The PDK used here is IHP SG13G2 with a modified .lib file: the timing, capacitance and power values were changed, while the .lef, .gds and wire RC files are unchanged. All results below are for the modified .lib, and differ from what the original PDK gives.

<file path="config.mk">
export PLATFORM = ihp-sg13g2
export DESIGN_NAME = fir_lowpass_filter
export DESIGN_NICKNAME = d
export VERILOG_FILES = /design/src/rtl/fir_pkg.sv /design/src/rtl/tone_lut.sv /design/src/rtl/fir_lowpass_filter.sv
export SDC_FILE = /design/constraint.sdc
export NUM_CORES = 1
export LEC_CHECK = 0
export BUFFER_PORTS_ARGS = -buffer_cell sg13g2_buf_2
export CORE_MARGIN = 18
export CORE_UTILIZATION = 57
export DETAILED_ROUTE_END_ITERATION = 6
export LIB_FILES = /design/modified/sg13g2_stdcell_typ_1p20V_25C.lib
export PLACE_DENSITY = 0.78
export SLEW_MARGIN = 20
export SYNTH_ARGS = -nofsm -noshare
export SYNTH_HDL_FRONTEND = slang
export SYNTH_SLANG_ARGS = --single-unit
</file>
<file path="constraint.sdc">
create_clock -name clk -period 3.1 [get_ports clk]
set_input_delay 0.155 -clock clk [delete_from_list [all_inputs] [get_ports clk]]
set_output_delay 0.155 -clock clk [all_outputs]
set_load 0.01 [all_outputs]
</file>
<file path="src/rtl/fir_pkg.sv">
`default_nettype none
// ============================================================================
// Module      : fir_pkg
// Description : Shared constants, coefficient table, test-tone sine table
//               and state encoding for the nine-tap low-pass FIR filter.
//               Q1.15 coefficients are symmetric and sum to 32768, so the
//               filter has unity DC gain.
// Revision    : 1.0 - initial release
// ============================================================================
package fir_pkg;

    localparam int WIDTH    = 16;
    localparam int NUM_TAPS = 9;
    localparam int COEFF_W  = 16;
    localparam int ACC_W    = 36;
    localparam int TONE_LEN = 32;

    localparam logic signed [COEFF_W-1:0] COEFFS [NUM_TAPS] = '{
        16'sd512, 16'sd1536, 16'sd3584, 16'sd6144, 16'sd9216,
        16'sd6144, 16'sd3584, 16'sd1536, 16'sd512
    };

    // One full cycle, amplitude 16000, entry i = round(16000*sin(2*pi*i/32)).
    localparam logic signed [WIDTH-1:0] SINE_TABLE [TONE_LEN] = '{
        16'sd0,      16'sd3121,   16'sd6123,   16'sd8889,
        16'sd11314,  16'sd13304,  16'sd14782,  16'sd15693,
        16'sd16000,  16'sd15693,  16'sd14782,  16'sd13304,
        16'sd11314,  16'sd8889,   16'sd6123,   16'sd3121,
        16'sd0,      -16'sd3121,  -16'sd6123,  -16'sd8889,
        -16'sd11314, -16'sd13304, -16'sd14782, -16'sd15693,
        -16'sd16000, -16'sd15693, -16'sd14782, -16'sd13304,
        -16'sd11314, -16'sd8889,  -16'sd6123,  -16'sd3121
    };

    typedef enum logic [1:0] {
        IDLE  = 2'd0,
        MAC   = 2'd1,
        WRITE = 2'd2
    } fir_state_t;

endpackage
`default_nettype wire

</file>
<file path="src/rtl/tone_lut.sv">
`default_nettype none
// ============================================================================
// Module      : tone_lut
// Description : Built-in sine test-tone source. Presents the current table
//               entry on sample; each step pulse advances a 5-bit index
//               that wraps 31 -> 0. Index resets to 0.
// Ports       : clk    - system clock
//               rst    - asynchronous active-high reset
//               step   - advance to next table entry
//               sample - current tone sample (signed)
// Revision    : 1.0 - initial release
// ============================================================================
module tone_lut
    import fir_pkg::*;
(
    input  logic                    clk,
    input  logic                    rst,
    input  logic                    step,
    output logic signed [WIDTH-1:0] sample
);

    localparam int c_idx_w = $clog2(TONE_LEN);

    logic [c_idx_w-1:0] r_index;

    always_ff @(posedge clk or posedge rst) begin
        if (rst) begin
            r_index <= '0;
        end else if (step) begin
            r_index <= r_index + c_idx_w'(1);
        end
    end

    assign sample = SINE_TABLE[r_index];

endmodule
`default_nettype wire

</file>
<file path="src/rtl/fir_lowpass_filter.sv">
`default_nettype none
// ============================================================================
// Module      : fir_lowpass_filter
// Description : Nine-tap fixed-coefficient signed low-pass FIR. A rising
//               edge on the enable strobe accepts one sample into the delay
//               line and starts a sequential MAC (one tap per clock). The
//               rounded, saturated result is registered on out. A new accept
//               during MAC/WRITE restarts the MAC and drops the old result.
// Ports       : clk       - system clock
//               rst       - asynchronous active-high reset
//               enable    - sample strobe (level; rising edge accepts)
//               data_in   - signed input sample
//               valid_out - sticky, high once NUM_TAPS samples processed
//               out       - signed filtered sample (registered)
// Config      : FIR_TEST_TONE_EN - internal sine source replaces data_in
// Revision    : 1.0 - initial release
// ============================================================================
module fir_lowpass_filter #(
    parameter int WIDTH    = fir_pkg::WIDTH,
    parameter int NUM_TAPS = fir_pkg::NUM_TAPS
) (
    input  logic                    clk,
    input  logic                    rst,
    input  logic                    enable,
    input  logic signed [WIDTH-1:0] data_in,
    output logic                    valid_out,
    output logic signed [WIDTH-1:0] out
);

    import fir_pkg::*;

    localparam int c_tap_w  = $clog2(NUM_TAPS + 1);
    localparam int c_prod_w = WIDTH + COEFF_W;

    localparam logic [c_tap_w-1:0] c_last_tap  = c_tap_w'(NUM_TAPS - 1);
    localparam logic [c_tap_w-1:0] c_count_max = c_tap_w'(NUM_TAPS);

    // Half an LSB of the Q1.15 product scale, for round-half-up.
    localparam logic signed [ACC_W-1:0] c_round =
        {{(ACC_W-COEFF_W+1){1'b0}}, 1'b1, {(COEFF_W-2){1'b0}}};
    localparam logic signed [ACC_W-1:0] c_out_max =
        {{(ACC_W-WIDTH+1){1'b0}}, {(WIDTH-1){1'b1}}};
    localparam logic signed [ACC_W-1:0] c_out_min =
        {{(ACC_W-WIDTH+1){1'b1}}, {(WIDTH-1){1'b0}}};

    fir_state_t               r_state;
    logic                     r_en_d;
    logic                     w_accept;
    logic [c_tap_w-1:0]       r_tap;
    logic [c_tap_w-1:0]       r_count;
    logic signed [ACC_W-1:0]  r_acc;
    logic signed [WIDTH-1:0]  r_x [NUM_TAPS];
    logic signed [WIDTH-1:0]  w_sample;

    logic signed [WIDTH-1:0]   w_x_tap;
    logic signed [COEFF_W-1:0] w_c_tap;
    logic [c_prod_w-1:0]       w_x_ext;
    logic [c_prod_w-1:0]       w_c_ext;
    logic [c_prod_w-1:0]       w_prod;
    logic signed [ACC_W-1:0]   w_prod_ext;
    logic signed [ACC_W-1:0]   w_sum;
    logic signed [ACC_W-1:0]   w_shift;
    logic signed [WIDTH-1:0]   w_result;

    assign w_accept = enable & ~r_en_d;

    // ------------------------------------------------------------------
    // Sample source
    // ------------------------------------------------------------------
`ifdef FIR_TEST_TONE_EN
    logic w_unused_data_in;
    assign w_unused_data_in = ^data_in;

    tone_lut u_tone_lut (
        .clk    (clk),
        .rst    (rst),
        .step   (w_accept),
        .sample (w_sample)
    );
`else
    assign w_sample = data_in;
`endif

    // ------------------------------------------------------------------
    // Delay line: x[0] is the newest sample
    // ------------------------------------------------------------------
    always_ff @(posedge clk or posedge rst) begin
        if (rst) begin
            for (int i = 0; i < NUM_TAPS; i++) begin
                r_x[i] <= '0;
            end
        end else if (w_accept) begin
            r_x[0] <= w_sample;
            for (int i = 1; i < NUM_TAPS; i++) begin
                r_x[i] <= r_x[i-1];
            end
        end
    end

    // ------------------------------------------------------------------
    // Tap product. Operands are sign-extended to the full product width so
    // the low c_prod_w bits of the unsigned multiply are the exact signed
    // product.
    // ------------------------------------------------------------------
    assign w_x_tap    = r_x[r_tap];
    assign w_c_tap    = COEFFS[r_tap];
    assign w_x_ext    = {{COEFF_W{w_x_tap[WIDTH-1]}}, w_x_tap};
    assign w_c_ext    = {{WIDTH{w_c_tap[COEFF_W-1]}}, w_c_tap};
    assign w_prod     = w_x_ext * w_c_ext;
    assign w_prod_ext = {{(ACC_W-c_prod_w){w_prod[c_prod_w-1]}}, w_prod};

    // ------------------------------------------------------------------
    // Round half up, rescale out of Q1.15, then saturate
    // ------------------------------------------------------------------
    always_comb begin
        w_sum    = r_acc + c_round;
        w_shift  = w_sum >>> (COEFF_W - 1);
        w_result = w_shift[WIDTH-1:0];
        if (w_shift > c_out_max) begin
            w_result = c_out_max[WIDTH-1:0];
        end else if (w_shift < c_out_min) begin
            w_result = c_out_min[WIDTH-1:0];
        end
    end

    // ------------------------------------------------------------------
    // Control FSM, sample counter and registered outputs
    // ------------------------------------------------------------------
    always_ff @(posedge clk or posedge rst) begin
        if (rst) begin
            r_state   <= IDLE;
            r_en_d    <= 1'b0;
            r_tap     <= '0;
            r_acc     <= '0;
            r_count   <= '0;
            out       <= '0;
            valid_out <= 1'b0;
        end else begin
            r_en_d <= enable;
            if (w_accept) begin
                // An accept in any state restarts the MAC on the new window.
                r_acc   <= '0;
                r_tap   <= '0;
                r_state <= MAC;
                if (r_count != c_count_max) begin
                    r_count <= r_count + c_tap_w'(1);
                end
            end else begin
                case (r_state)
                    IDLE: begin
                        r_state <= IDLE;
                    end
                    MAC: begin
                        r_acc <= r_acc + w_prod_ext;
                        if (r_tap == c_last_tap) begin
                            r_state <= WRITE;
                        end else begin
                            r_tap <= r_tap + c_tap_w'(1);
                        end
                    end
                    WRITE: begin
                        out <= w_result;
                        if (r_count == c_count_max) begin
                            valid_out <= 1'b1;
                        end
                        r_state <= IDLE;
                    end
                    default: begin
                        r_state <= IDLE;
                    end
                endcase
            end
        end
    end

endmodule
`default_nettype wire

</file>
<file path="ihp-sg13g2_excerpts/config.mk">
# Excerpt of ihp-sg13g2/config.mk
# A value set with ?= is a default, which the design's own settings replace.
export DONT_USE_CELLS += \
sg13g2_lgcp_1 \
sg13g2_sighold \
sg13g2_slgcp_1 \
sg13g2_dfrbp_2
export IO_PLACER_V ?= Metal2
export IO_PLACER_H ?= Metal3
export CORE_MARGIN ?= 17.5
export PLACE_DENSITY ?= 0.65
export MIN_ROUTING_LAYER    ?= Metal2
export MAX_ROUTING_LAYER    ?= Metal5
</file>
<file path="ihp-sg13g2_excerpts/tech.lef">
# Excerpt of ihp-sg13g2/lef/sg13g2_tech.lef
LAYER Metal1
  TYPE ROUTING ;
  DIRECTION HORIZONTAL ;
  PITCH 0.42 ;
  WIDTH 0.16 ;
END Metal1
LAYER Metal2
  TYPE ROUTING ;
  DIRECTION VERTICAL ;
  PITCH 0.48 ;
  WIDTH 0.20 ;
END Metal2
LAYER Metal3
  TYPE ROUTING ;
  DIRECTION HORIZONTAL ;
  PITCH 0.42 ;
  WIDTH 0.20 ;
END Metal3
LAYER Metal4
  TYPE ROUTING ;
  DIRECTION VERTICAL ;
  PITCH 0.48 ;
  WIDTH 0.20 ;
END Metal4
LAYER Metal5
  TYPE ROUTING ;
  DIRECTION HORIZONTAL ;
  PITCH 0.42 ;
  WIDTH 0.20 ;
END Metal5
# Excerpt of ihp-sg13g2/lef/sg13g2_stdcell.lef
SITE CoreSite
  CLASS CORE ;
  SIZE 0.48 BY 3.78 ;
END CoreSite
</file>
<file path="ihp-sg13g2_excerpts/setRC.tcl">
# Excerpt of ihp-sg13g2/setRC.tcl
# kohm/um and pF/um, for estimates until the routed wires are extracted.
set_layer_rc -layer Metal2 -resistance 2.53519E-03 -capacitance 1.69121E-04
set_layer_rc -layer Metal3 -resistance 1.54329E-03 -capacitance 1.82832E-04
set_layer_rc -layer Metal4 -resistance 6.31424E-04 -capacitance 1.66454E-04
set_layer_rc -layer Metal5 -resistance 6.84051E-04 -capacitance 8.57431E-05
set_wire_rc -signal -resistance 2.07259E-03 -capacitance 1.73072E-04
set_wire_rc -clock -resistance 2.48603E-03 -capacitance 1.44812E-04
</file>
<file path="ihp-sg13g2_excerpts/modified/cells.lib">
/* modified .lib: these are not the original PDK's values */
/* An excerpt, not the whole library; the values are the modified ones that the flow read. It holds,
   for a selection of cell families, the type with the most instances after synthesis of the first
   run. Some cells of the worst setup path after synthesis of the first run are included. Delay
   tables are given for some arcs of that path, cut to the rows and columns near its slews and
   loads. Where several tables fit an arc's edges, the slowest sets its delay; tables that set no
   delay on this path are left out. The other tables are samples, cut to their first index points.
   Other cells, attributes and tables are omitted. */
/* /design/modified/sg13g2_stdcell_typ_1p20V_25C.lib (modified) */
library (sg13g2_stdcell_typ_1p20V_25C) {
  delay_model : table_lookup;
  capacitive_load_unit (1,pf);
  leakage_power_unit : "1pW";
  time_unit : "1ns";
  voltage_unit : "1V";
  nom_voltage : 1.2;
  power_lut_template (POWER_7x7ds1) {
    variable_1 : input_transition_time;
    variable_2 : total_output_net_capacitance;
  }
  lu_table_template (TIMING_DELAY_7x7ds1) {
    variable_1 : input_net_transition;
    variable_2 : total_output_net_capacitance;
  }
  power_lut_template (passive_POWER_7x1ds1) {
    variable_1 : input_transition_time;
  }
  cell (sg13g2_a21oi_1) {
    area : 9.072;
    cell_leakage_power : 176.295;
    pin (Y) {
      direction : "output";
      function : "!((A1*A2)+B1)";
      timing () {
        related_pin : "A2";
        timing_sense : negative_unate;
        timing_type : combinational;
        cell_rise (TIMING_DELAY_7x7ds1) {
          index_1 ("0.0186, 0.0966");
          index_2 ("0.001, 0.0234, 0.039");
          values ( \
            "0.0296706, 0.100684, 0.149471", \
            "0.0448872, 0.118604, 0.167467" \
          );
        }
      }
    }
    pin (A1) {
      direction : "input";
      capacitance : 0.00424963;
    }
    pin (A2) {
      direction : "input";
      capacitance : 0.00429978;
    }
    pin (B1) {
      direction : "input";
      capacitance : 0.00405839;
    }
  }
  cell (sg13g2_and2_1) {
    area : 9.072;
    cell_leakage_power : 188.526;
    pin (X) {
      direction : "output";
      function : "(A*B)";
      timing () {
        related_pin : "A";
        timing_sense : positive_unate;
        timing_type : combinational;
        cell_rise (TIMING_DELAY_7x7ds1) {
          index_1 ("0.0186, 0.0966, 0.174");
          index_2 ("0.001, 0.0234, 0.039");
          values ( \
            "0.0358006, 0.0729443, 0.0965439", \
            "0.0531831, 0.0908523, 0.114411", \
            "0.0645899, 0.102705, 0.126386" \
          );
        }
      }
    }
    pin (A) {
      direction : "input";
      capacitance : 0.00300022;
    }
    pin (B) {
      direction : "input";
      capacitance : 0.00299262;
    }
  }
  cell (sg13g2_buf_1) {
    area : 7.2576;
    cell_leakage_power : 118.039;
    pin (X) {
      direction : "output";
      function : "A";
    }
    pin (A) {
      direction : "input";
      capacitance : 0.0028066;
    }
  }
  cell (sg13g2_buf_4) {
    area : 14.5152;
    pin (X) {
      direction : "output";
      function : "A";
      timing () {
        related_pin : "A";
        timing_sense : positive_unate;
        timing_type : combinational;
        cell_fall (TIMING_DELAY_7x7ds1) {
          index_1 ("0.0186, 0.0966");
          index_2 ("0.001, 0.0936");
          values ( \
            "0.0387157, 0.0785205", \
            "0.061904, 0.102334" \
          );
        }
      }
    }
    pin (A) {
      direction : "input";
      capacitance : 0.00459067;
    }
  }
  cell (sg13g2_dfrbpq_1) {
    area : 48.9888;
    cell_leakage_power : 571.778;
    pin (Q) {
      direction : "output";
      function : "IQ";
      timing () {
        related_pin : "CLK";
        timing_sense : non_unate;
        timing_type : rising_edge;
        cell_rise (TIMING_DELAY_7x7ds1) {
          index_1 ("0.0186, 0.0966");
          index_2 ("0.001, 0.0234");
          values ( \
            "0.142244, 0.201616", \
            "0.176434, 0.236329" \
          );
        }
      }
    }
    pin (CLK) {
      direction : "input";
      capacitance : 0.0026312;
      internal_power () {
        rise_power (passive_POWER_7x1ds1) {
          index_1 ("0.0186, 0.0966");
          values ( \
            "0.0110468, 0.0106605" \
          );
        }
      }
    }
    pin (D) {
      direction : "input";
      capacitance : 0.00134864;
    }
    pin (RESET_B) {
      direction : "input";
      capacitance : 0.00483233;
    }
    ff (IQ,IQN) {
      clear : "RESET_B'";
      clocked_on : "CLK";
      next_state : "D";
    }
  }
  cell (sg13g2_inv_1) {
    area : 5.4432;
    cell_leakage_power : 127.266;
    pin (Y) {
      direction : "output";
      function : "!(A)";
      timing () {
        related_pin : "A";
        timing_sense : negative_unate;
        timing_type : combinational;
        cell_rise (TIMING_DELAY_7x7ds1) {
          index_1 ("0.0186, 0.0966");
          index_2 ("0.001, 0.0234");
          values ( \
            "0.0195365, 0.0806521", \
            "0.0378417, 0.12101" \
          );
        }
      }
    }
    pin (A) {
      direction : "input";
      capacitance : 0.00358431;
    }
  }
  cell (sg13g2_mux2_1) {
    area : 18.144;
    cell_leakage_power : 371.972;
    pin (X) {
      direction : "output";
      function : "(!S*A0)+(S*A1)";
      timing () {
        related_pin : "S";
        timing_sense : negative_unate;
        timing_type : combinational;
        when : "(A0 * !A1)";
        cell_fall (TIMING_DELAY_7x7ds1) {
          index_1 ("0.0186, 0.0966");
          index_2 ("0.001, 0.0234, 0.039");
          values ( \
            "0.135835, 0.20059, 0.235995", \
            "0.168552, 0.233237, 0.268761" \
          );
        }
      }
      internal_power () {
        related_pin : "S";
        rise_power (POWER_7x7ds1) {
          index_1 ("0.0186, 0.0966, 0.174");
          index_2 ("0.001, 0.0234, 0.039");
          values ( \
            "0.00862293, 0.0089845, 0.00901063", \
            "0.00853616, 0.00887939, 0.00893487", \
            "0.00850652, 0.00878249, 0.00884101" \
          );
        }
      }
    }
    pin (A0) {
      direction : "input";
      capacitance : 0.00264152;
    }
    pin (A1) {
      direction : "input";
      capacitance : 0.00274038;
    }
    pin (S) {
      direction : "input";
      capacitance : 0.00479779;
    }
  }
  cell (sg13g2_nand2_1) {
    area : 7.2576;
    cell_leakage_power : 186.865;
    pin (Y) {
      direction : "output";
      function : "!(A*B)";
      timing () {
        related_pin : "B";
        timing_sense : negative_unate;
        timing_type : combinational;
        cell_rise (TIMING_DELAY_7x7ds1) {
          index_1 ("0.0186, 0.0966");
          index_2 ("0.0234, 0.039");
          values ( \
            "0.0631659, 0.0934752", \
            "0.0934311, 0.124609" \
          );
        }
      }
    }
    pin (A) {
      direction : "input";
      capacitance : 0.00421346;
    }
    pin (B) {
      direction : "input";
      capacitance : 0.00434806;
    }
  }
  cell (sg13g2_nor2_1) {
    area : 7.2576;
    cell_leakage_power : 163.359;
    pin (Y) {
      direction : "output";
      function : "!(A+B)";
      timing () {
        related_pin : "A";
        timing_sense : negative_unate;
        timing_type : combinational;
        cell_rise (TIMING_DELAY_7x7ds1) {
          index_1 ("0.0186, 0.0966, 0.174");
          index_2 ("0.001, 0.0234");
          values ( \
            "0.039431, 0.162542", \
            "0.061674, 0.191798", \
            "0.0737599, 0.217324" \
          );
        }
      }
    }
    pin (A) {
      direction : "input";
      capacitance : 0.00310149;
    }
    pin (B) {
      direction : "input";
      capacitance : 0.00297744;
    }
  }
  cell (sg13g2_o21ai_1) {
    area : 9.072;
    cell_leakage_power : 173.497;
    pin (Y) {
      direction : "output";
      function : "!((A1+A2)*B1)";
      timing () {
        related_pin : "A2";
        timing_sense : negative_unate;
        timing_type : combinational;
        cell_fall (TIMING_DELAY_7x7ds1) {
          index_1 ("0.0186, 0.0966, 0.174");
          index_2 ("0.001, 0.0234");
          values ( \
            "0.0216273, 0.0735201", \
            "0.0344111, 0.0928076", \
            "0.0413992, 0.108709" \
          );
        }
      }
    }
    pin (A1) {
      direction : "input";
      capacitance : 0.00337155;
    }
    pin (A2) {
      direction : "input";
      capacitance : 0.0033406;
    }
    pin (B1) {
      direction : "input";
      capacitance : 0.00320963;
    }
  }
  cell (sg13g2_or2_1) {
    area : 9.072;
    cell_leakage_power : 181.534;
    pin (X) {
      direction : "output";
      function : "(A+B)";
    }
    pin (A) {
      direction : "input";
      capacitance : 0.00251812;
    }
    pin (B) {
      direction : "input";
      capacitance : 0.00234306;
    }
  }
  cell (sg13g2_or3_1) {
    area : 12.7008;
    pin (X) {
      direction : "output";
      function : "(A+B+C)";
      timing () {
        related_pin : "C";
        timing_sense : positive_unate;
        timing_type : combinational;
        cell_fall (TIMING_DELAY_7x7ds1) {
          index_1 ("0.0186, 0.0966");
          index_2 ("0.001, 0.0234");
          values ( \
            "0.0923648, 0.153635", \
            "0.11587, 0.177674" \
          );
        }
      }
    }
    pin (A) {
      direction : "input";
      capacitance : 0.00264611;
    }
    pin (B) {
      direction : "input";
      capacitance : 0.00257818;
    }
    pin (C) {
      direction : "input";
      capacitance : 0.00245114;
    }
  }
  cell (sg13g2_xnor2_1) {
    area : 14.5152;
    cell_leakage_power : 223.982;
    pin (Y) {
      direction : "output";
      function : "!(A^B)";
      timing () {
        related_pin : "B";
        timing_sense : non_unate;
        timing_type : combinational;
        cell_rise (TIMING_DELAY_7x7ds1) {
          index_1 ("0.0186, 0.0966");
          index_2 ("0.001, 0.0234");
          values ( \
            "0.035355, 0.135158", \
            "0.0565793, 0.162167" \
          );
        }
      }
      internal_power () {
        related_pin : "B";
        rise_power (POWER_7x7ds1) {
          index_1 ("0.0186, 0.0966");
          index_2 ("0.001, 0.0234");
          values ( \
            "0.00612509, 0.00609963", \
            "0.00586545, 0.00598684" \
          );
        }
      }
    }
    pin (A) {
      direction : "input";
      capacitance : 0.00697102;
    }
    pin (B) {
      direction : "input";
      capacitance : 0.0063095;
    }
  }
}
</file>
The following results are with the modified .lib, not the original.
; Use of the excerpt's cells after synthesis of the first run
[synth_cells_by_type]
columns = cell_type, count, total_area_um2
row1 = mux2_1, 202, 3665.1
row2 = dfrbpq_1, 199, 9748.8
row3 = nor2_1, 127, 921.7
row4 = nand2_1, 117, 849.1
row5 = buf_1, 110, 798.3
row6 = o21ai_1, 104, 943.5
row7 = xnor2_1, 100, 1451.5
row8 = a21oi_1, 91, 825.6
row9 = and2_1, 42, 381.0
row10 = inv_1, 35, 190.5
row11 = or2_1, 25, 226.8
row12 = buf_4, 11, 159.7
row13 = or3_1, 10, 127.0
row14 = other types (27), 417, 5087.6
row15 = all cells, 1590, 25376.2

; Worst setup path after synthesis of the first run, arc by arc
; No wires, ideal clock.
[synth_path_start]
path_type = flip-flop to flip-flop
launch_clock_arrival_ns = 0.0000
[synth_arcs]
columns = cell_type, pins, edge_in_out, input_slew_ns, fanout, output_load_pF, arc_delay_ns
row1 = dfrbpq_1, CLK->Q, rise->rise, 0.0000, 1, 0.0215, 0.1883
row2 = buf_16, A->X, rise->rise, 0.0872, 7, 0.0564, 0.0621
row3 = buf_8, A->X, rise->rise, 0.0191, 10, 0.0519, 0.0471
row4 = buf_8, A->X, rise->rise, 0.0242, 10, 0.0438, 0.0467
row5 = mux2_1, S->X, rise->fall, 0.0219, 1, 0.0027, 0.1420
row6 = mux4_1, A3->X, fall->fall, 0.0338, 1, 0.0032, 0.1818
row7 = buf_2, A->X, fall->fall, 0.0384, 6, 0.0251, 0.0637
row8 = nand2_1, B->Y, fall->rise, 0.0316, 7, 0.0276, 0.0763
row9 = xnor2_1, A->Y, rise->rise, 0.0874, 2, 0.0106, 0.1028
row10 = xor2_1, B->X, rise->rise, 0.0920, 2, 0.0128, 0.1298
row11 = xor2_1, B->X, rise->rise, 0.1004, 2, 0.0098, 0.1189
row12 = xnor2_1, B->Y, rise->rise, 0.0836, 4, 0.0191, 0.1374
row13 = (+2 left out), n/a, n/a, n/a, n/a, n/a, n/a
row14 = or2_1, A->X, rise->rise, 0.2524, 1, 0.0035, 0.1170
row15 = o21ai_1, A2->Y, rise->fall, 0.0274, 1, 0.0032, 0.0282
row16 = buf_2, A->X, fall->fall, 0.0294, 4, 0.0177, 0.0549
row17 = o21ai_1, A1->Y, fall->rise, 0.0249, 2, 0.0089, 0.0684
row18 = a221oi_1, B2->Y, rise->fall, 0.0704, 2, 0.0064, 0.0508
row19 = nand3b_1, A_N->Y, fall->fall, 0.0496, 1, 0.0044, 0.0767
row20 = buf_4, A->X, fall->fall, 0.0477, 4, 0.0166, 0.0541
row21 = a21o_1, A1->X, fall->fall, 0.0178, 1, 0.0027, 0.0521
row22 = mux2_1, A1->X, fall->fall, 0.0147, 1, 0.0027, 0.0990
row23 = mux2_2, A1->X, fall->fall, 0.0344, 2, 0.0055, 0.1299
row24 = or3_1, C->X, fall->fall, 0.0398, 1, 0.0042, 0.1076
row25 = a21oi_1, A2->Y, fall->rise, 0.0312, 1, 0.0013, 0.0332
[synth_capture]
arrival_ns = 2.5217
t_required_ns = 2.9930
setup_slack_ns = 0.4713

The following results are with the modified .lib, not the original.
==> results.cfg, run 1 <==
[status]
status = finished with violations
violations = fanout limit

[placement]
gp_congestion = 0.4730
place_ws_ps = 51.29
hpwl_um = 33920
io_buffers = 35
dp.cells = 1626

[synthesis]
synth_area_leaders = dfrbpq_1 38%, mux2_1 14%, xnor2_1 5.7%
synth_flop_cell = dfrbpq_1
ys_seq_elements = 199
syn_inst = 1590
seq_area_frac_synth_pct = 38.42
synth_comb_area_leader = simple AND/OR/NAND/NOR gates
synthSimpleGateAreaFrac_pct = 19.26
yosysWarnings = 1
synthDistinctLibCells = 40
synth_top_area_share_pct = 38.42
yosysTopAreaCell = dfrbpq_1
synth_common_cells = 202 x mux2_1, 199 x dfrbpq_1, 127 x nor2_1, 117 x nand2_1, 110 x buf_1
synthXorXnorAreaFrac_pct = 8.008
synth_compound_area_share_pct = 11.92
syn-num-nets = 1609
synthMostInstantiatedCell = mux2_1
syn_avg_cell_area_um2 = 15.96
muxShareOfSynthArea_pct = 15.72
syn_area_um2 = 25380

[floorplan]
ioPinCount = 36
num_rows = 55
initial_utilization_pct = 57.93
tap_cells = 0
die_h_um = 247.0
die_w_um = 247.0
core_um2 = 43810
dieArea_um2 = 61010

[worst_setup_path]
cp.arrival_ps = 3080
startpoint_type = flop
worst-setup-path-type = reg -> reg
worstPathMaxFanout = 8
required_ps = 3240
end_kind = flop

[grt]
grt_max_degree = 17
grt_usage_pct = 9.480
grt_pass1_vias = 11469
antenna_found_initial = 0
grt_pass1_wl_um = 71250
grt-ovfl-total = 0

[worst_hold_path]
hold_path_class = in -> reg

[sta]
period_minus_slack_ps = 2946
rsz0062_at_grt = false
worst_slew_pin_slew_ps = 353.7
clock_skew_ps = 14.80
tns_ps = 0
max_freq_ghz = 0.3394
slew_viol_final = 0
drv_fanout = 1
fin_ws_ps = 153.8
hold_violations = 0
max_slew_margin_pct = 85.89
fin_crit_sh_pct = 95.04
finalSetupViolCount = 0

[detailed_routing]
dr.first_iter.drc_count = 589
viasPerCell = 6.718
routed-via-count = 11488
wl_um = 44750
wl_per_cell_um = 26.17
ant_nets = 0
drt_first_pass_iters = 5
drc = 0

[finish]
drive_above_1_share_pct = 7.661
seq_area_um2 = 9749
nets = 1724
antenna-diode-count = 0
num-fill-cells = 2208
post-route-util_pct = 62.20
final_cells = 1710
multiInputGateArea_um2 = 13990
areaGrowthSynthToFinish_pct = 7.364

[clocking]
cts.clk_slew.worst_paths_ps = 20
numCtsBuffers = 49
h-tree-depth = 5
insertion_delay_ps = 250
clockBufferDepth = 3
cts_tree = built
cts-root-buf = buf_8
cts.sinks = 199

[job]
drv_cap = 0
## cell families after synthesis
kind of cell,after synthesis
mux,211
xor+xnor,140
buf+inv,194
simple gates,548
flops,199
compound gates,298
## path summary, 6_finish.rpt
kind,from,end,slack (ps),cells past startpoint
max in group asynchronous,rst,r_x[70]$_DFFE_PP0P_,2140,8
worst min register to register,valid_out$_DFFE_PP0P_,valid_out$_DFFE_PP0P_,230,1
min in group asynchronous,rst,r_x[57]$_DFFE_PP0P_,140,2
worst min-delay path,data_in[12],r_x[140]$_DFFE_PP0P_,70,2
worst max-delay path,r_tap[1]$_DFFE_PP0P_,r_acc[30]$_DFFE_PP0P_,150,24
worst max register to register,r_tap[1]$_DFFE_PP0P_,r_acc[30]$_DFFE_PP0P_,150,24
## placed cells by master, fill, tap and decap left out, types with 16 or more instances in the layout
cell type  synthesis  final
o21ai_1          104    104
nor2_1           127    126
a22oi_1           47     47
buf_16             2     16
xnor2_1          100    100
buf_2             25     50
inv_1             35     34
nand2b_1          40     40
nor3_1            28     25
a221oi_1          18     18
nand4_1           16     16
xor2_1            40     40
or2_1             25     25
nand2_1          117    117
mux2_1           202    202
and2_1            42     42
buf_8              9     34
buf_1            110    173
a21oi_1           91     91
nand3_1           60     60
a21o_1            37     37
dfrbpq_1         199    199
## flip-flops by register name (all words and copies together), names as in the netlist
register   flops
r_acc         27
r_tap          4
r_en_d         1
r_x          144
valid_out      1
r_count        4
out           16
r_state        2
## per-layer routing
metal   vias to the layer above  GRT usage [%]  wire (um)
Metal5                        -              0          9
Metal4                        2        0.09986       1583
Metal3                      296          15.57      20170
Metal2                     5301          23.02      22990
Metal1                     5889              -          -
## critical path: stages (launching register included)
cell,delay [ps]
dfrbpq_1,170
buf_8,60
buf_1,90
mux2_1,160
nor2_1,60
nor4_2,310
a22oi_1,90
xnor2_1,130
nand3_1,120
and2_1,90
or3_1,180
xor2_1,120
xnor2_1,150
xnor2_1,90
buf_2,70
xnor2_1,90
nor4_1,160
a221oi_1,70
nand3b_1,130
buf_1,70
a21o_1,60
mux2_1,100
mux2_2,140
or3_1,110
a21oi_1,40
## area by class of cell
cell class                 instances  area share [%]
timing repair buffer             221           6.393
sequential                       199           35.78
clock buffer                      56           5.707
multi-input combinational       1197           51.36
inverter                          37          0.7591
## stage by stage
step                cell area [um2]  hold WS, ps
global route                  27250        40.82
CTS                           26960        30.29
global placement              25390        221.4
finish                        27250        74.40
floorplan                     25380        184.3
detailed placement            25390        225.9
## what timing repair did
item,4_1_cts,5_1_grt
gates resized for setup,0,10
setup buffers,0,27
endpoints found under the setup margin,0,8
hold buffers,1,0
hold endpoints to repair,1,0
Power of run 1 is left out: the tool's default activity adds up to more than one toggle a clock period on the data nets, which glitch-free logic cannot reach.
==> inputs of run 2 (changes only) <==
- CORE_UTILIZATION: 57 -> 65
- PLACE_DENSITY: 0.78 -> 0.85
- SYNTH_HIERARCHICAL: default -> 1
- clock period: 3.1 -> 3.65 ns (I/O delays scaled with it)
The following results are with the modified .lib, not the original.
==> results.cfg, run 2 <==
[status]
status = finished with violations
violations = fanout limit

[detailed_routing]
viasPerCell = 6.935
wl_per_cell_um = 27.08
drc = 0
routed-via-count = 11478
ant_nets = 0
wl_um = 44820
dr.first_iter.drc_count = 982
drt_first_pass_iters = 5

[sta]
tns_ps = 0
period_minus_slack_ps = 3327
rsz0062_at_grt = false
slew_viol_final = 0
max_freq_ghz = 0.3005
fin_crit_sh_pct = 91.16
drv_fanout = 1
max_slew_margin_pct = 79.85
finalSetupViolCount = 0
hold_violations = 0
clock_skew_ps = 19.44
worst_slew_pin_slew_ps = 505.3

[synthesis]
synth_top_area_share_pct = 38.42
synthDistinctLibCells = 40
syn_area_um2 = 25380
yosysWarnings = 3
synthMostInstantiatedCell = mux2_1
synth_flop_cell = dfrbpq_1
syn_avg_cell_area_um2 = 15.96
yosysTopAreaCell = dfrbpq_1
syn_inst = 1590
syn-num-nets = 1609
synth_common_cells = 202 x mux2_1, 199 x dfrbpq_1, 127 x nor2_1, 117 x nand2_1, 110 x buf_1
seq_area_frac_synth_pct = 38.42
synth_area_leaders = dfrbpq_1 38%, mux2_1 14%, xnor2_1 5.7%
ys_seq_elements = 199

[floorplan]
dieArea_um2 = 54570
die_w_um = 233.6
die_h_um = 233.6
ioPinCount = 36
num_rows = 52
initial_utilization_pct = 65.45
tap_cells = 0
core_um2 = 38780

[finish]
largest_register = r_x
num-fill-cells = 1726
layout_commonest_cell = mux2_1
layout_common_cells = 202 x mux2_1, 199 x dfrbpq_1, 134 x buf_1, 127 x nor2_1, 117 x nand2_1
drive_above_1_share_pct = 6.465
areaGrowthSynthToFinish_pct = 5.319
nets = 1669
largest_register_ffs = 144
reg.largest.list = r_x x144, r_acc x27, out x16
antenna-diode-count = 0

[clocking]
insertion_delay_ps = 250
cts_setup_buffers = 0
cts-root-buf = buf_8
clockBufferDepth = 3
cts_hold_buf = 1
h-tree-depth = 5
cts.sinks = 199
cts_tree = built
cts.repair.resized = 0
numCtsBuffers = 49
cts.clk_slew.worst_paths_ps = 20

[worst_setup_path]
worst-setup-path-type = reg -> reg
end_kind = flop
startpoint_type = flop
cp.arrival_ps = 3470
required_ps = 3790
worstPathMaxFanout = 8

[job]
drv_cap = 0

[grt]
grt_usage_pct = 10.87
grt_pass1_vias = 11388
grt-ovfl-total = 0
antenna_found_initial = 0
grt_max_degree = 17
grt_pass1_wl_um = 72200

[placement]
gp_congestion = 0.4685
io_buffers = 35
hpwl_um = 33790

[worst_hold_path]
hold_path_class = in -> reg
[run 2: cell counts after synthesis]
No cell type changed its count.
[run 2: worst paths after layout]
path | start | to | slack, ps | cells after the start
setup / recovery | r_tap[1]$_DFFE_PP0P_ | r_acc[33]$_DFFE_PP0P_ | 320 | 22
min in group asynchronous | rst | r_x[59]$_DFFE_PP0P_ | 270 | 2
hold reg to reg | valid_out$_DFFE_PP0P_ | valid_out$_DFFE_PP0P_ | 230 | 1
setup reg to reg | r_tap[1]$_DFFE_PP0P_ | r_acc[33]$_DFFE_PP0P_ | 320 | 22
hold / removal | data_in[5] | r_x[133]$_DFFE_PP0P_ | 100 | 2
max in group asynchronous | rst | r_x[68]$_DFFE_PP0P_ | 2720 | 7
[run 2: kinds of logic (layout without fill, tap and decap cells)]
| logic type | after synthesis | count (layout) | share of synthesized area [%] |
|---|---|---|---|
| and+or+nand+nor | 548 | 548 | 19.26 |
| xor gates and xnor gates | 140 | 140 | 8.008 |
| DFF | 199 | 199 | 38.42 |
| buffers and inverters | 194 | 259 | 6.671 |
| AOI/OAI and AO/OA | 298 | 298 | 11.92 |
| muxes | 211 | 211 | 15.72 |
[run 2: through the flow]
stage / instances / area (um2) / setup WS (ps) / hold WS, ps / utilization, %
finish: 1655 / 26730 / 322.7 / 99.10 / 68.93
global route: 1655 / 26730 / 16.03 / 41.15 / 68.93
detailed placement: 1598 / 25160 / 401.3 / 225.7 / 64.87
CTS: 1655 / 26730 / 331.0 / 74.29 / 68.93
floorplan: 1590 / 25380 / 274.9 / 211.8 / -
global placement: 1598 / 25160 / 542.2 / 223.0 / 64.87
[run 2: critical path, cell delays in order, from the launching register on]
cell      delay, ps
dfrbpq_1        230
buf_1           140
buf_2           110
buf_2            80
mux2_1          110
mux4_1          290
nand3_1         180
or2_1           120
a221oi_1        180
xnor2_1         200
xor2_1          150
xor2_1          170
nand2_1         100
a221oi_1        160
o21ai_1         110
o21ai_1         120
a221oi_1         70
nand3b_1        150
nand3_1         100
buf_1           130
mux2_1          190
xnor2_1          70
and2_1           40
[run 2: layout make-up]
type | instances | area [um2] | share of cell area [%]
clock buffer | 56 | 1555 | 5.818
timing repair buffer | 166 | 1283 | 4.799
multi-input combinational | 1197 | 13940 | 52.14
sequential | 199 | 9749 | 36.47
inverter | 37 | 205.0 | 0.7671
[run 2: per-layer routing]
metal	track usage, %	routed length, um	vias up
Metal5	0	3	-
Metal3	16.54	19160	367
Metal4	0.1040	2129	4
Metal2	28.08	23540	5330
Metal1	-	-	5777
Power of run 2 is left out for the same reason.
==> inputs of run 3 (changes only) <==
- REMOVE_ABC_BUFFERS: default -> 1
The following results are with the modified .lib, not the original.
==> results.cfg, run 3 (synthesis gave the netlist of run 2 again) <==
[worst_setup_path]
startpoint_type = flop
required_ps = 3790
end_kind = flop
cp.arrival_ps = 3430
rrSetupSlack_ps = 350
r2r_cells = 22
worstPathMaxFanout = 8
worst-setup-path-type = reg -> reg

[finish]
drive_above_1_share_pct = 6.284
areaGrowthSynthToFinish_pct = 5.298
reg.largest.list = r_x x144, r_acc x27, out x16
multiInputGateArea_um2 = 13940
largest_register = r_x
antenna-diode-count = 0
largest_register_ffs = 144
post-route-util_pct = 68.91
seq_area_um2 = 9749
layout_common_cells = 202 x mux2_1, 199 x dfrbpq_1, 137 x buf_1, 127 x nor2_1, 117 x nand2_1
layout_commonest_cell = mux2_1
num-fill-cells = 1758
nets = 1669

[clocking]
cts.clk_slew.worst_paths_ps = 20
cts-root-buf = buf_8
cts_setup_buffers = 0
cts.sinks = 199
insertion_delay_ps = 240
numCtsBuffers = 49
h-tree-depth = 5
cts_tree = built
clockBufferDepth = 3

[sta]
rsz0062_at_grt = false
fin_ws_ps = 353.7
clock_skew_ps = 7.119
max_slew_margin_pct = 81.40
max_freq_ghz = 0.3034
tns_ps = 0
worst_slew_pin_slew_ps = 466.4
hold_violations = 0
fin_crit_sh_pct = 90.31
slew_viol_final = 0
finalSetupViolCount = 0
period_minus_slack_ps = 3296
drv_fanout = 1
holdWs_ps = 104.8

[grt]
antenna_found_initial = 0
grt_max_degree = 17
grt_usage_pct = 10.80
grt-ovfl-total = 0
grt_pass1_vias = 11436
grt_pass1_wl_um = 72210

[floorplan]
die_h_um = 233.6
core_um2 = 38780
initial_utilization_pct = 65.45
num_rows = 52
ioPinCount = 36
die_w_um = 233.6
tap_cells = 0
dieArea_um2 = 54570

[status]
violations = fanout limit
status = finished with violations

[detailed_routing]
wl_um = 44680
drc = 0
drt_first_pass_iters = 5
wl_per_cell_um = 27.00
dr.first_iter.drc_count = 712
viasPerCell = 6.946
routed-via-count = 11495
ant_nets = 0

[worst_hold_path]
hold_depth = 2
hold_path_class = in -> reg

[placement]
hpwl_um = 33420
place_ws_ps = 405.1
gp_congestion = 0.4999
io_buffers = 35

[job]
drv_cap = 0
-- run 3: cell types whose count changed in the layout (fill, tap and decap cells not counted) --
cell,change
buf_1,+3
buf_2,-3
-- run 3: routing by layer --
layer	wire, um	GRT usage [%]
Metal3	19510	16.79
Metal4	2393	0.2559
Metal5	13	0
Metal2	22760	27.31
-- run 3: cell type report --
type,instances,area share [%]
repair buffers,166,4.780
inverters,37,0.7672
multi-input cells,1197,52.15
clock buffers,56,5.819
flip-flops and latches,199,36.48
-- run 3: worst max-delay path, stage by stage, from the launching register on --
cell,delay (ps)
dfrbpq_1,170
buf_1,100
buf_1,140
buf_1,140
mux2_1,190
mux4_1,300
nand2_1,130
xnor2_1,110
xor2_1,140
xor2_1,120
xnor2_1,160
xnor2_1,110
nor4_1,310
or2_1,130
o21ai_1,80
o21ai_1,110
a221oi_1,80
nand3b_1,150
nand3_1,90
buf_1,120
mux2_1,190
xnor2_1,70
and2_1,40
-- run 3: timing repair --
action | CTS | global route
hold buffers | 1 | 0
hold endpoints to repair | 1 | 0
gates resized for setup | 0 | 0
-- run 3: through the flow --
| step | instance area [um2] | cells |
|---|---|---|
| final | 26720 | 1655 |
| after global routing | 26720 | 1655 |
| after CTS | 26720 | 1655 |
| after detailed placement | 25150 | 1598 |
| after global placement | 25150 | 1598 |
| after floorplan | 23890 | 1433 |
-- run 3: path summary, 6_finish.rpt --
path	startpoint	end
worst max-delay path	r_tap[1]$_DFFE_PP0P_	r_acc[33]$_DFFE_PP0P_
worst min-delay path	data_in[8]	r_x[136]$_DFFE_PP0P_
worst max register to register	r_tap[1]$_DFFE_PP0P_	r_acc[33]$_DFFE_PP0P_
worst min register to register	valid_out$_DFFE_PP0P_	valid_out$_DFFE_PP0P_
max in group asynchronous	rst	r_x[90]$_DFFE_PP0P_
min in group asynchronous	rst	r_x[127]$_DFFE_PP0P_
Power of run 3 is left out for the same reason.
